==> config.mk <==
export PLATFORM = asap7
export DESIGN_NAME = led_sequencer
export DESIGN_NICKNAME = d
export VERILOG_FILES = /design/src/rtl/led_seq_pkg.sv /design/src/rtl/led_seq_channel.sv /design/src/rtl/led_sequencer.sv
export SDC_FILE = /design/constraint.sdc
export NUM_CORES = 1
export LEC_CHECK = 0
export BUFFER_PORTS_ARGS = -buffer_cell BUFx2_ASAP7_75t_R
export CORE_AREA = 2.5 2.5 20.6 20.8
export CORNER = BC
export DETAILED_ROUTE_END_ITERATION = 7
export DIE_AREA = 0 0 23.1 23.3
export PLACE_DENSITY = 0.79
export SETUP_SLACK_MARGIN = 40.0
export SYNTH_ARGS = -nofsm -noshare
export SYNTH_HDL_FRONTEND = slang
export SYNTH_HIERARCHICAL = 1
export SYNTH_MINIMUM_KEEP_SIZE = 0
export SYNTH_SLANG_ARGS = --single-unit
==> constraint.sdc <==
# times in ps, capacitances in fF
create_clock -name i_clk -period 300 [get_ports i_clk]
set_input_delay 45 -clock i_clk [delete_from_list [all_inputs] [get_ports i_clk]]
set_output_delay 45 -clock i_clk [all_outputs]
set_load 5 [all_outputs]
==> src/rtl/led_seq_pkg.sv <==
// Shared types and default sizing for the LED sequencer.
package led_seq_pkg;

    typedef enum logic [1:0] {LED_OFF, LED_ON, LED_BLINK, LED_BURST} led_mode_e;

    localparam int unsigned DEF_NUM_LEDS = 4;
    localparam int unsigned DEF_TICK_DIV = 100_000;
    localparam int unsigned DEF_PER_W    = 16;
    localparam int unsigned DEF_CNT_W    = 8;

endpackage

==> src/rtl/led_seq_channel.sv <==
// One LED channel: mode, tick counter, burst pulse counter and registered LED drive.
module led_seq_channel
    import led_seq_pkg::*;
#(
    parameter int unsigned PER_W = DEF_PER_W,
    parameter int unsigned CNT_W = DEF_CNT_W
) (
    input  logic             i_clk,
    input  logic             i_rst_n,
    input  logic             i_tick,
    input  logic             i_load,
    input  led_mode_e        i_mode,
    input  logic [PER_W-1:0] i_period,
    input  logic [CNT_W-1:0] i_count,
    output logic             o_led,
    output logic             o_busy,
    output logic             o_done
);

    led_mode_e        mode_q, mode_d;
    logic [PER_W-1:0] per_q, per_d;
    logic [PER_W-1:0] cnt_q, cnt_d;
    logic [CNT_W-1:0] rem_q, rem_d;
    logic             led_q, led_d;
    logic             done_q, done_d;

    always_comb begin
        mode_d = mode_q;
        per_d  = per_q;
        cnt_d  = cnt_q;
        rem_d  = rem_q;
        led_d  = led_q;
        done_d = 1'b0;
        // A load takes priority over a coincident tick.
        if (i_load) begin
            cnt_d  = '0;
            per_d  = (i_period == '0) ? PER_W'(1) : i_period;
            mode_d = i_mode;
            rem_d  = i_count;
            unique case (i_mode)
                LED_OFF:           led_d = 1'b0;
                LED_ON, LED_BLINK: led_d = 1'b1;
                LED_BURST: begin
                    if (i_count == '0) begin
                        mode_d = LED_OFF;
                        led_d  = 1'b0;
                        done_d = 1'b1;
                    end else begin
                        led_d = 1'b1;
                    end
                end
            endcase
        end else if (i_tick && (mode_q == LED_BLINK || mode_q == LED_BURST)) begin
            if (cnt_q == per_q - PER_W'(1)) begin
                cnt_d = '0;
                led_d = ~led_q;
                // Falling edge of a burst pulse consumes one pulse.
                if (mode_q == LED_BURST && led_q) begin
                    rem_d = rem_q - CNT_W'(1);
                    if (rem_q == CNT_W'(1)) begin
                        mode_d = LED_OFF;
                        led_d  = 1'b0;
                        done_d = 1'b1;
                    end
                end
            end else begin
                cnt_d = cnt_q + PER_W'(1);
            end
        end
    end

    always_ff @(posedge i_clk or negedge i_rst_n) begin
        if (!i_rst_n) begin
            mode_q <= LED_OFF;
            per_q  <= '0;
            cnt_q  <= '0;
            rem_q  <= '0;
            led_q  <= 1'b0;
            done_q <= 1'b0;
        end else begin
            mode_q <= mode_d;
            per_q  <= per_d;
            cnt_q  <= cnt_d;
            rem_q  <= rem_d;
            led_q  <= led_d;
            done_q <= done_d;
        end
    end

    assign o_led  = led_q;
    assign o_busy = (mode_q == LED_BLINK) || (mode_q == LED_BURST);
    assign o_done = done_q;

endmodule

==> src/rtl/led_sequencer.sv <==
// Multi-channel LED sequencer: shared prescaler, config decode and per-channel pattern engines.
module led_sequencer
    import led_seq_pkg::*;
#(
    parameter int unsigned NUM_LEDS = DEF_NUM_LEDS,
    parameter int unsigned TICK_DIV = DEF_TICK_DIV,
    parameter int unsigned PER_W    = DEF_PER_W,
    parameter int unsigned CNT_W    = DEF_CNT_W,
    localparam int unsigned CH_W    = (NUM_LEDS > 1) ? $clog2(NUM_LEDS) : 1
) (
    input  logic                i_clk,
    input  logic                i_rst_n,
    input  logic                i_cfg_valid,
    output logic                o_cfg_ready,
    input  logic [CH_W-1:0]     i_cfg_ch,
    input  logic [1:0]          i_cfg_mode,
    input  logic [PER_W-1:0]    i_cfg_period,
    input  logic [CNT_W-1:0]    i_cfg_count,
    output logic [NUM_LEDS-1:0] o_led,
    output logic [NUM_LEDS-1:0] o_busy,
    output logic [NUM_LEDS-1:0] o_done
);

    localparam int unsigned PRE_W = $clog2(TICK_DIV);

    logic [PRE_W-1:0] presc_q;
    logic             tick;
    logic             ready_q;
    logic             accept;

    assign tick = (presc_q == PRE_W'(TICK_DIV - 1));

    // Prescaler free-runs; config writes never disturb it.
    always_ff @(posedge i_clk or negedge i_rst_n) begin
        if (!i_rst_n) begin
            presc_q <= '0;
            ready_q <= 1'b0;
        end else begin
            presc_q <= tick ? '0 : presc_q + PRE_W'(1);
            ready_q <= 1'b1;
        end
    end

    assign o_cfg_ready = ready_q;
    assign accept      = i_cfg_valid & ready_q;

    for (genvar g = 0; g < NUM_LEDS; g++) begin : g_ch
        logic load;
        // Out-of-range channel numbers match nothing and are dropped.
        assign load = accept && (i_cfg_ch == CH_W'(g));

        led_seq_channel #(
            .PER_W (PER_W),
            .CNT_W (CNT_W)
        ) u_ch (
            .i_clk    (i_clk),
            .i_rst_n  (i_rst_n),
            .i_tick   (tick),
            .i_load   (load),
            .i_mode   (led_mode_e'(i_cfg_mode)),
            .i_period (i_cfg_period),
            .i_count  (i_cfg_count),
            .o_led    (o_led[g]),
            .o_busy   (o_busy[g]),
            .o_done   (o_done[g])
        );
    end

endmodule

==> results of run 1 <==
==> stage by stage <==
step	hold WS (ps)	area, µm²	util	std cells
detailed placement	44.6	205	0.629	1707
global route	0.00163	227	0.695	1892
floorplan	28.1	194	-	1486
finish	-1.17	227	0.695	1892
global placement	43.2	205	0.629	1707
CTS	0.515	222	0.681	1849
==> metal layers <==
metal,part of all wire,vias up,routed length (µm),global-route usage
M7,0,-,0,0
M6,0.00046,0,2,0
M5,0.012,8,51,0.0126
M4,0.14,86,593,0.0290
M3,0.53,1146,2270,0.204
M2,0.33,8217,1410,0.208
M1,-,5318,-,-
==> report_power, final <==
part / switching (µW) / leakage, µW / internal, µW / total [µW]
combinational: 451 / 0.108 / 500 / 951
sequential: 119 / 0.0214 / 860 / 979
clock: 400 / 0.00468 / 402 / 802
total: 969 / 0.134 / 1760 / 2730
==> area by class of cell <==
cell class                      count  area, µm²
Clock buffer                       20       4.01
Tap cell                          134       3.91
Fill cell                        1571       99.5
Clock inverter                     12       1.55
Timing Repair Buffer              287       26.1
Inverter                          100       4.42
Sequential cell                   194       73.5
Multi-Input combinational cell    949        105
Timing Repair inverter              1     0.0729
Tie cell                          195       8.53
==> how the worst max path moves through the flow <==
stage / start / to / slack, ps / cells after the start
floorplan: presc_q[1]$_DFF_PN0_ / g_ch[0].u_ch/rem_q[3]$_DFFE_PN0P_ / 5 / 8
finish: presc_q[4]$_DFF_PN0_ / g_ch[0].u_ch/rem_q[7]$_DFFE_PN0P_ / 20 / 9
detailed placement: g_ch[0].u_ch/per_q[0]$_DFFE_PN0P_ / g_ch[0].u_ch/rem_q[5]$_DFFE_PN0P_ / 15 / 8
CTS: presc_q[6]$_DFF_PN0_ / g_ch[3].u_ch/rem_q[3]$_DFFE_PN0P_ / 24 / 9
global placement: g_ch[0].u_ch/per_q[2]$_DFFE_PN0P_ / g_ch[0].u_ch/rem_q[5]$_DFFE_PN0P_ / 19 / 8
global route: presc_q[4]$_DFF_PN0_ / g_ch[0].u_ch/rem_q[7]$_DFFE_PN0P_ / 16 / 9
==> worst reg2reg max path, stage by stage (launching register included) <==
cell,delay (ps)
DFFASRHQNx1,44
OR5x1,38
OR5x2,52
INVx4,17
AND2x4,21
AND4x1,28
BUFx3,16
AO31x2,17
OA22x2,17
OA21x2,16
==> registers in the layout, summed over array words and instances (netlist names) <==
register and cells:
g_ch.u_ch/cnt_q 64, g_ch.u_ch/mode_q 8, g_ch.u_ch/o_done 4, g_ch.u_ch/o_led 4, g_ch.u_ch/per_q 64, g_ch.u_ch/rem_q 32
o_cfg_ready 1, presc_q 17
==> placed cells by master, fill, tap and decap left out, types with 29 or more instances in the layout <==
| master | netlist | final |
|---|---|---|
| OR3x1 | 42 | 42 |
| NAND2x1 | 63 | 62 |
| OR4x1 | 29 | 29 |
| NOR2x1 | 104 | 104 |
| DFFASRHQNx1 | 194 | 194 |
| INVx1 | 100 | 99 |
| OAI21x1 | 30 | 30 |
| XOR2x2 | 47 | 47 |
| BUFx2 | 40 | 50 |
| OA21x2 | 56 | 59 |
| AOI21x1 | 32 | 32 |
| AND3x1 | 111 | 111 |
| XNOR2x2 | 57 | 57 |
| OR5x1 | 32 | 31 |
| AND4x1 | 60 | 51 |
| AO21x1 | 92 | 92 |
| BUFx6f | 8 | 30 |
| AND2x2 | 64 | 49 |
| TIEHIx1 | 5 | 195 |
| BUFx3 | 1 | 206 |
==> kinds of logic (layout without fill, tap and decap cells) <==
group | Yosys count | count (layout)
AO/OA/AOI/OAI | 264 | 267
buffers and inverters | 153 | 420
AND/OR/NAND/NOR | 572 | 574
other | 5 | 195
flip-flops | 194 | 194
XOR/XNOR | 108 | 108
==> timing repair <==
item,in CTS,in global routing
gates cloned,5,2
endpoints found under the setup margin,112,111
pin swaps,77,74
hold buffers,3,4
resized for setup,29,16
setup buffers,102,37
hold endpoints to repair,6,4
==> results by group, run 1 <==
Timing
  • Final worst slack: 19.7 ps
  • Highest Clock Rate: 3.57 GHz
  • Worst clock skew: 5.27 ps
  • Tcrit/Tclk final: 0.934
  • RSZ-0062 raised after global routing: yes
  • Setup violators final: 0
  • Worst Max-Slew Pin Slew: 197 ps
  • Slew headroom: 0.384
  • Fin Setup TNS: 0 ps
  • Fin crit period: 280 ps
  • Pins Over Slew Limit: 0
  • Endpoints failing hold: 3
  • Hold slack: -1.17 ps

Status
  • Outcome: complete, but fails checks
  • Violated checks: negative hold slack

Logic synthesis
  • Distinct cell type count after synthesis: 34
  • Count leader, synth: DFFASRHQNx1
  • Synthesized area per cell: 0.142 µm²
  • Synth cell count leaders: 194 x DFFASRHQNx1, 111 x AND3x1, 104 x NOR2x1
  • Synth area leader: DFFASRHQNx1
  • Cell count after synthesis: 1296
  • Xor-xnor portion of the synthesized cell area: 0.0941
  • Compound-Gate Fraction of Synth Area: 0.157
  • Yosys warns: 36
  • Simple-Gate Fraction of Synth Area: 0.301
  • Top cell type's share of synthesized area: 0.398
  • Ys async rst share: 1.00
  • Synthesized cell area: 185 µm²
  • Area share of fa/ha/maj cells after synthesis: 0
  • Largest family of logic cells by synthesized area: simple AND/OR/NAND/NOR gates
  • Synth top area cells: DFFASRHQNx1 40%, AND3x1 5.3%, XNOR2x2 5.0%, NOR2x1 4.9%, AO21x1 4.4%
  • Synth Flop Type: DFFASRHQNx1
  • FF+latch count, synth: 194
  • Sequential share of the synthesized area: 0.398

Route
  • Initial DRC count: 427
  • Routed WL: 4330 µm
  • Drt pass-1 iters: 4
  • Routed Antenna Nets: 0
  • Routed via count: 14775
  • Vias/cell: 7.81
  • Routed length per instance: 2.29 µm
  • Drc violations: 0

Setup path
  • Req. time, crit path: 350 ps
  • Worst reg2reg endpoint: g_ch[0].u_ch/rem_q[7]$_DFFE_PN0P_
  • Critical path endpoint category: register
  • CP max stage cell: OR5x2
  • RR Startpoint: presc_q[4]$_DFF_PN0_
  • Worst r2r path cells: 9
  • Buf/Inv on CP: 2
  • CP Cell Sequence: OR5x1 -> OR5x2 -> INVx4 -> AND2x4 -> AND4x1 -> BUFx3 -> AO31x2 -> OA22x2 -> OA21x2
  • CP Launch Type: register
  • Worst reg-to-reg setup slack: 20 ps
  • CP top delay family: simple AND/OR/NAND/NOR gates
  • Worst path max stage delay: 51 ps
  • Critical path class: reg2reg
  • WP data arrival: 330 ps
  • CP Max Fanout: 6

Floorplan
  • Ports: 44
  • Core Region: 326 µm²
  • Die H: 23.3 µm
  • Rows: 67
  • Initial core utilization: 0.566
  • Die X: 23.1 µm
  • Die area: 538 µm²

Place
  • GPL Wtd Cong: 0.580
  • Pre-CTS WS: 15.0 ps
  • IO Port Bufs: 43
  • Hpwl dp: 2850 µm

Power and ir drop
  • Power per cell area: 12000 mW/mm²
  • Worst VDD drop: 4.94 mV
  • Leak: 0.134 µW
  • Final Total Pwr: 2730 µW

Clock tree
  • Clock slew at reported path FFs: 14 ps
  • CTS H-tree lvls: 4
  • CTS Sinks: 194
  • Clock Path Buffers: 2
  • TritonCTS clock tree: done
  • Worst skew pair latency: 66 ps
  • CTS root buffer: BUFx4
  • Inserted Clock Buffers: 17

Finish
  • Area grow syn2layout: 22.8%
  • Antenna diode count: 0
  • Share of cells above drive strength 1: 0.361
  • Fin nets: 1776

GRT
  • Tot GR Track Use: 0.0942
  • Total grt overflow: 0
  • Largest net degree at the start of global routing: 70
  • First-pass GRT wire length: 6670 µm
  • Vias in the first global route: 13066

Job
  • Maxcap violations: 0

Hold path
  • Hold/Removal Path Class: in2async
No activity file was read; power rests on OpenSTA's default activity.
==> inputs of run 2 (changes only) <==
- HOLD_SLACK_MARGIN: not set -> 6.0
- clock period: 300 -> 250 ps (I/O delays scaled with it)
==> run 2 against run 1 <==
Net effect: the run ends with negative setup slack unresolved; sequential power rose by 17%; non-clock buffer count rose by 48; highest routed layer unchanged; clock skew rose by 0.93 ps; clock power rose by 19%; first-iteration DRC count fell by 15%; hold slack improved by 9.8 ps; total power rose by 20%; global-route usage rose by 0.20 points; worst setup slack got worse by 47 ps; cell count rose by 2.6%; count of clock-buffer cells in the layout rose by 1; utilization rose by 1.4 points; critical path type unchanged; critical endpoint is now g_ch[1].u_ch/rem_q[3]$_DFFE_PN0P_.
==> results by group, run 2 (synthesis gave the netlist of run 1 again) <==
Clock tree
  • Clock slew at reported path FFs: 16 ps
  • TritonCTS clock tree: done
  • Clock Path Buffers: 2
  • Worst skew pair latency: 67 ps
  • Inserted Clock Buffers: 17
  • CTS root buffer: BUFx4
  • CTS Sinks: 194
  • CTS H-tree lvls: 4

Timing
  • Slew headroom: 0.565
  • Fin crit period: 277 ps
  • Setup violators final: 112
  • Endpoints failing hold: 0
  • Worst Max-Slew Pin Slew: 139 ps
  • Tcrit/Tclk final: 1.11
  • Fin Setup TNS: -1841 ps
  • Final worst slack: -27.5 ps
  • RSZ-0062 raised after global routing: yes
  • Worst clock skew: 6.20 ps
  • Highest Clock Rate: 3.60 GHz
  • Pins Over Slew Limit: 0

Finish
  • Share of cells above drive strength 1: 0.382
  • Antenna diode count: 0
  • Design Area, Final: 231 µm²
  • Most common cell after layout, fill and taps aside: BUFx3
  • Fin nets: 1826
  • Layout Cells excl Fill: 1942
  • Commonest non-fill, non-tap cells in the layout: 216 x BUFx3, 195 x TIEHIx1, 194 x DFFASRHQNx1
  • Area grow syn2layout: 25.4%
  • Largest registers: g_ch.u_ch/cnt_q x64, g_ch.u_ch/per_q x64, g_ch.u_ch/rem_q x32

Job
  • Maxcap violations: 0

Route
  • Routed Antenna Nets: 0
  • Drt pass-1 iters: 6
  • M2 WL: 1420 µm
  • Routed length per instance: 2.22 µm
  • Drc violations: 0
  • M3 Wirelength: 2230 µm
  • Vias/cell: 7.52
  • M4 WL: 606 µm
  • Routed via count: 14611
  • Routed WL: 4310 µm
  • Initial DRC count: 365

Floorplan
  • Die H: 23.3 µm
  • Rows: 67
  • Core Region: 326 µm²
  • Initial core utilization: 0.566
  • Die X: 23.1 µm
  • Die area: 538 µm²
  • Ports: 44

Setup path
  • CP Max Fanout: 4
  • CP max stage cell: DFFASRHQNx1
  • Critical path endpoint category: register
  • CP Launch Type: register
  • Critical Path Most Common Cell: XNOR2x2
  • RR Startpoint: g_ch[1].u_ch/per_q[4]$_DFFE_PN0P_
  • CP Cell Sequence: BUFx3 -> XOR2x2 -> XNOR2x2 -> AND3x1 -> AND4x1 -> AND5x2 -> BUFx6f -> AND4x2 -> XNOR2x2 -> AO21x1
  • Worst reg-to-reg setup slack: -27 ps
  • Req. time, crit path: 299 ps
  • Critical path class: reg2reg
  • WP data arrival: 327 ps
  • Worst r2r path cells: 10
  • Worst path max stage delay: 50 ps
  • Worst reg2reg endpoint: g_ch[1].u_ch/rem_q[3]$_DFFE_PN0P_

Hold path
  • Hold wc startpoint: i_cfg_period[10]
  • Worst Hold Depth: 3
  • Hold EP: g_ch[3].u_ch/per_q[10]$_DFFE_PN0P_
  • Hold/Removal Path Class: in2reg

GRT
  • First-pass GRT wire length: 6760 µm
  • Total grt overflow: 0
  • Vias in the first global route: 13241
  • Tot GR Track Use: 0.0962
  • Largest net degree at the start of global routing: 64

Place
  • GPL Wtd Cong: 0.583
  • Area after DPL: 216 µm²
  • IO Port Bufs: 43
  • Hpwl dp: 2960 µm
  • Placed Instances: 1829

Power and ir drop
  • Leak: 0.140 µW
  • Final Total Pwr: 3280 µW
  • Worst VDD drop: 6.28 mV
  • Power per cell area: 14200 mW/mm²

Status
  • Outcome: complete, but fails checks
  • Violated checks: negative setup slack
## run 2: changes by cell type in the layout (fill, tap and decap cells not counted), sizes merged
cell / delta
BUF: +49
AND5: +1
INV: -1
OA21: +1
## run 2: through the flow
step	utilization	hold slack, ps	setup slack, ps
floorplan	-	20.6	-45.2
global placement	0.663	43.2	-24.3
detailed placement	0.663	43.5	-26.7
CTS	0.706	6.22	-23.6
global route	0.709	6.17	-30.8
finish	0.709	8.63	-27.5
## run 2: how the worst max path moves through the flow
stage	end	startpoint	cells past startpoint
6_report	g_ch[1].u_ch/rem_q[3]$_DFFE_PN0P_	g_ch[1].u_ch/per_q[4]$_DFFE_PN0P_	10
5_1_grt	g_ch[0].u_ch/rem_q[7]$_DFFE_PN0P_	g_ch[0].u_ch/per_q[2]$_DFFE_PN0P_	11
4_1_cts	g_ch[1].u_ch/rem_q[3]$_DFFE_PN0P_	g_ch[1].u_ch/per_q[4]$_DFFE_PN0P_	10
3_5_place_dp	g_ch[0].u_ch/rem_q[3]$_DFFE_PN0P_	presc_q[5]$_DFF_PN0_	9
3_3_place_gp	g_ch[3].u_ch/rem_q[3]$_DFFE_PN0P_	presc_q[6]$_DFF_PN0_	9
2_1_floorplan	g_ch[0].u_ch/rem_q[3]$_DFFE_PN0P_	presc_q[1]$_DFF_PN0_	8
## run 2: repair_timing
action                                  CTS  global route
setup buffers                            27             8
hold endpoints to repair                 90            10
gates cloned                              8             0
endpoints found under the setup margin  112           118
pin swaps                                84            35
hold buffers                             36             2
gates resized for setup                  51             8
## run 2: per-layer routing
metal  share of wire  up-vias  track usage
M6           0.00093        0            0
M7                 0        -            0
M1                 -     5418            -
M5             0.012        4       0.0133
M4              0.14       44       0.0303
M3              0.52     1111        0.205
M2              0.33     8034        0.216
## run 2: power by group
group          switching [µW]  internal [µW]  total [µW]
clock                     473            479         952
combinational             564            610        1170
sequential                122           1030        1150
## run 2: cell type report
type | count | area (µm²)
well taps | 134 | 3.91
fillers | 1559 | 94.8
flip-flops and latches | 194 | 73.5
repair inverters | 1 | 0.117
tie cells | 195 | 8.53
clock inverters | 11 | 1.53
inverters | 100 | 4.49
clock buffers | 21 | 4.02
multi-input cells | 951 | 105
repair buffers | 335 | 30.3
## run 2: worst max-delay path, delay by kind of cell (launching register included)
| family | cells | cell delay (ps) |
|---|---|---|
| AO/OA/AOI/OAI | 1 | 13 |
| XOR/XNOR | 3 | 65 |
| buffers and inverters | 2 | 36 |
| flip-flops | 1 | 50 |
| AND/OR/NAND/NOR | 4 | 96 |
==> inputs of run 3 (changes only) <==
- CORE_AREA: 2.5 2.5 20.6 20.8 -> 2.5 2.5 20.8 21
- DIE_AREA: 0 0 23.1 23.3 -> 0 0 23.3 23.5
- SYNTH_HIERARCHICAL: 1 -> not set
- SYNTH_MINIMUM_KEEP_SIZE: 0 -> not set
==> run 3 against run 2 <==
Net effect: the flow still finishes with violations (negative setup slack); flip-flop and latch count did not move; worst setup slack lost 3.3 ps; non-clock buffer count increased by 34; cell count rose by 2.2%; combinational power hardly changed; hold slack worse by 1.5 ps; count of clock-buffer cells in the layout fell by 3; area after synthesis rose by 2.2%; wire length grew 8.8%; first-iteration DRC count rose by 5.2%; critical path depth decreased by 2; largest cell class unchanged.
==> results by group, run 3 <==
Route
  • Routed length per instance: 2.36 µm
  • Drc violations: 0
  • Drt pass-1 iters: 4
  • Routed via count: 15217
  • Initial DRC count: 384
  • Routed Antenna Nets: 0
  • Vias/cell: 7.67
  • Routed WL: 4690 µm

Logic synthesis
  • Synth top area cells: DFFASRHQNx1 39%, XNOR2x2 5.9%, AO21x1 4.6%, AND3x1 4.5%, OR3x1 3.7%
  • Yosys warns: 1
  • Sequential share of the synthesized area: 0.390
  • Ys async rst share: 1.00
  • Distinct cell type count after synthesis: 37
  • FF+latch count, synth: 194
  • Synth area leader: DFFASRHQNx1
  • Top cell type's share of synthesized area: 0.390
  • Synth Flop Type: DFFASRHQNx1
  • Synthesized area per cell: 0.142 µm²
  • Synthesized cell area: 189 µm²
  • Synth cell count leaders: 194 x DFFASRHQNx1, 115 x INVx1, 99 x AO21x1
  • Count leader, synth: DFFASRHQNx1
  • Cell count after synthesis: 1329

Timing
  • Pins Over Slew Limit: 0
  • Tcrit/Tclk final: 1.12
  • Highest Clock Rate: 3.56 GHz
  • Setup violators final: 117
  • Worst Max-Slew Pin Slew: 116 ps
  • Final worst slack: -30.8 ps
  • Slew headroom: 0.638
  • Hold slack: 7.15 ps
  • RSZ-0062 raised after global routing: yes
  • Worst clock skew: 5.79 ps
  • Endpoints failing hold: 0
  • Fin crit period: 281 ps

Clock tree
  • Clock slew at reported path FFs: 15 ps
  • CTS root buffer: BUFx4
  • Clock Path Buffers: 2
  • TritonCTS clock tree: done
  • CTS H-tree lvls: 4
  • Inserted Clock Buffers: 17
  • Worst skew pair latency: 67 ps
  • CTS Sinks: 194

GRT
  • GR Util M2: 0.217
  • GRT Max-Usage Layer: M3
  • Largest net degree at the start of global routing: 38
  • Tot GR Track Use: 0.101
  • GR Util M3: 0.218
  • Total grt overflow: 0
  • GR M4 Demand/Resource: 0.0311
  • Vias in the first global route: 13915
  • First-pass GRT wire length: 7160 µm

Finish
  • Design Area, Final: 240 µm²
  • Final core occ: 0.726
  • Largest registers: g_ch.u_ch.cnt_q x64, g_ch.u_ch.per_q x64, g_ch.u_ch.rem_q x32
  • Fin nets: 1870
  • Most common cell after layout, fill and taps aside: BUFx3
  • Area grow syn2layout: 27.1%
  • Filler cells: 1498
  • Commonest non-fill, non-tap cells in the layout: 234 x BUFx3, 195 x TIEHIx1, 194 x DFFASRHQNx1
  • Share of cells above drive strength 1: 0.399
  • Antenna diode count: 0

Hold path
  • Hold wc startpoint: i_cfg_period[4]
  • Hold EP: g_ch[0].u_ch.per_q[4]$_DFFE_PN0P_
  • Worst Hold Depth: 3
  • Hold/Removal Path Class: in2reg

Setup path
  • Req. time, crit path: 309 ps
  • RR Startpoint: g_ch[0].u_ch.per_q[3]$_DFFE_PN0P_
  • WP data arrival: 340 ps
  • Worst r2r path cells: 8
  • Worst reg2reg endpoint: g_ch[0].u_ch.rem_q[1]$_DFFE_PN0P_
  • Critical path endpoint category: register
  • Critical path class: reg2reg
  • CP Max Fanout: 6
  • Worst reg-to-reg setup slack: -31 ps
  • CP Launch Type: register

Power and ir drop
  • Sw power: 1200 µW
  • Sequential fraction of design power: 0.360
  • Worst VDD drop: 6.47 mV
  • Leak: 0.145 µW
  • Logic pwr share: 0.364
  • Internal power: 2080 µW
  • Clock share of power: 0.276
  • Final Total Pwr: 3280 µW
  • Sw frac: 0.365
  • Power per cell area: 13700 mW/mm²

Floorplan
  • Initial core utilization: 0.571
  • Ports: 44
  • Rows: 67
  • Die area: 548 µm²
  • Die H: 23.5 µm
  • Die X: 23.3 µm
  • Core Region: 330 µm²

Status
  • Outcome: complete, but fails checks
  • Violated checks: negative setup slack

Place
  • GPL Wtd Cong: 0.598
  • Hpwl dp: 3240 µm
  • IO Port Bufs: 43
  • Area after DPL: 221 µm²

Job
  • Maxcap violations: 0
run 3: changes by cell type after synthesis, moves of 14 or more:
cell	before	now
BUFx2	40	67
OR3x1	42	79
INVx1	100	115
AOI21x1	32	18
OAI21x1	30	51
AND5x1	12	26
AND4x2	16	1
AND4x1	60	39
AO31x2	8	23
OA21x2	56	31
OR4x1	29	44
NOR2x1	104	68
AND3x1	111	96
AO32x1	20	2
run 3: critical path: stages (launching register included):
cell and delay [ps]:
DFFASRHQNx1 49, AND4x2 37, AND4x1 26, XNOR2x2 25, AO221x1 21, OR5x2 48
BUFx6f 22, OR3x1 24, AO31x2 16
run 3: worst max path at each step:
stage | slack, ps | cells past startpoint | end | start
after floorplan | -35 | 9 | g_ch[1].u_ch.rem_q[6]$_DFFE_PN0P_ | presc_q[0]$_DFF_PN0_
after global placement | -28 | 8 | g_ch[0].u_ch.rem_q[6]$_DFFE_PN0P_ | g_ch[0].u_ch.per_q[0]$_DFFE_PN0P_
after detailed placement | -31 | 8 | g_ch[0].u_ch.rem_q[1]$_DFFE_PN0P_ | g_ch[0].u_ch.per_q[0]$_DFFE_PN0P_
after CTS | -29 | 7 | g_ch[3].u_ch.cnt_q[15]$_DFFE_PN0P_ | presc_q[2]$_DFF_PN0_
after global routing | -34 | 9 | g_ch[0].u_ch.rem_q[1]$_DFFE_PN0P_ | g_ch[0].u_ch.per_q[1]$_DFFE_PN0P_
final | -31 | 8 | g_ch[0].u_ch.rem_q[1]$_DFFE_PN0P_ | g_ch[0].u_ch.per_q[3]$_DFFE_PN0P_
run 3: through the flow:
stage	TNS, ps	instances	setup WS (ps)
6_report	-2301	1985	-30.8
5_1_grt	-2772	1985	-34.4
4_1_cts	-1944	1962	-29.2
3_5_place_dp	-1836	1849	-30.9
3_3_place_gp	-1607	1849	-27.9
2_1_floorplan	-1779	1523	-35.5
run 3: area by class of cell:
class	instances	area [µm²]	area share
flip-flops and latches	194	73.5	0.307
clock inverters	13	2.08	0.00869
well taps	134	3.91	0.0163
tie cells	195	8.53	0.0356
inverters	115	5.09	0.0212
multi-input cells	947	110	0.457
repair buffers	369	33.7	0.140
clock buffers	18	3.44	0.0143
run 3: power groups by stage:
stage                     clock network [µW]  registers [µW]  logic (µW)
after floorplan                            0            1200         818
final                                    906            1180        1200
after global routing                     932            1190        1240
after detailed placement                   0            1190        1110
after CTS                                900            1180        1170
after global placement                     0            1190        1100
run 3: kinds of logic (layout without fill, tap and decap cells):
logic type | Yosys count | after routing | synth area share
AOI/OAI and AO/OA | 290 | 292 | 0.188
xor gates and xnor gates | 104 | 104 | 0.0884
other | 1 | 195 | 0.000232
DFF | 194 | 194 | 0.390
buffers and inverters | 191 | 515 | 0.0580
and+or+nand+nor | 549 | 551 | 0.276
run 3: repair_timing:
item | CTS | global route
setup buffers | 26 | 21
resized for setup | 73 | 18
hold buffers | 43 | 2
pin swaps | 116 | 55
hold endpoints to repair | 126 | 4
endpoints found under the setup margin | 131 | 144
gates cloned | 13 | 0
run 3: routing by layer:
layer / vias up / share of wire / wire length [µm]
M7: - / 0 / 0
M2: 8381 / 0.30 / 1430
M5: 0 / 0.032 / 150
M4: 108 / 0.14 / 653
M3: 1196 / 0.52 / 2460
M6: 0 / 0 / 0
M1: 5532 / - / -
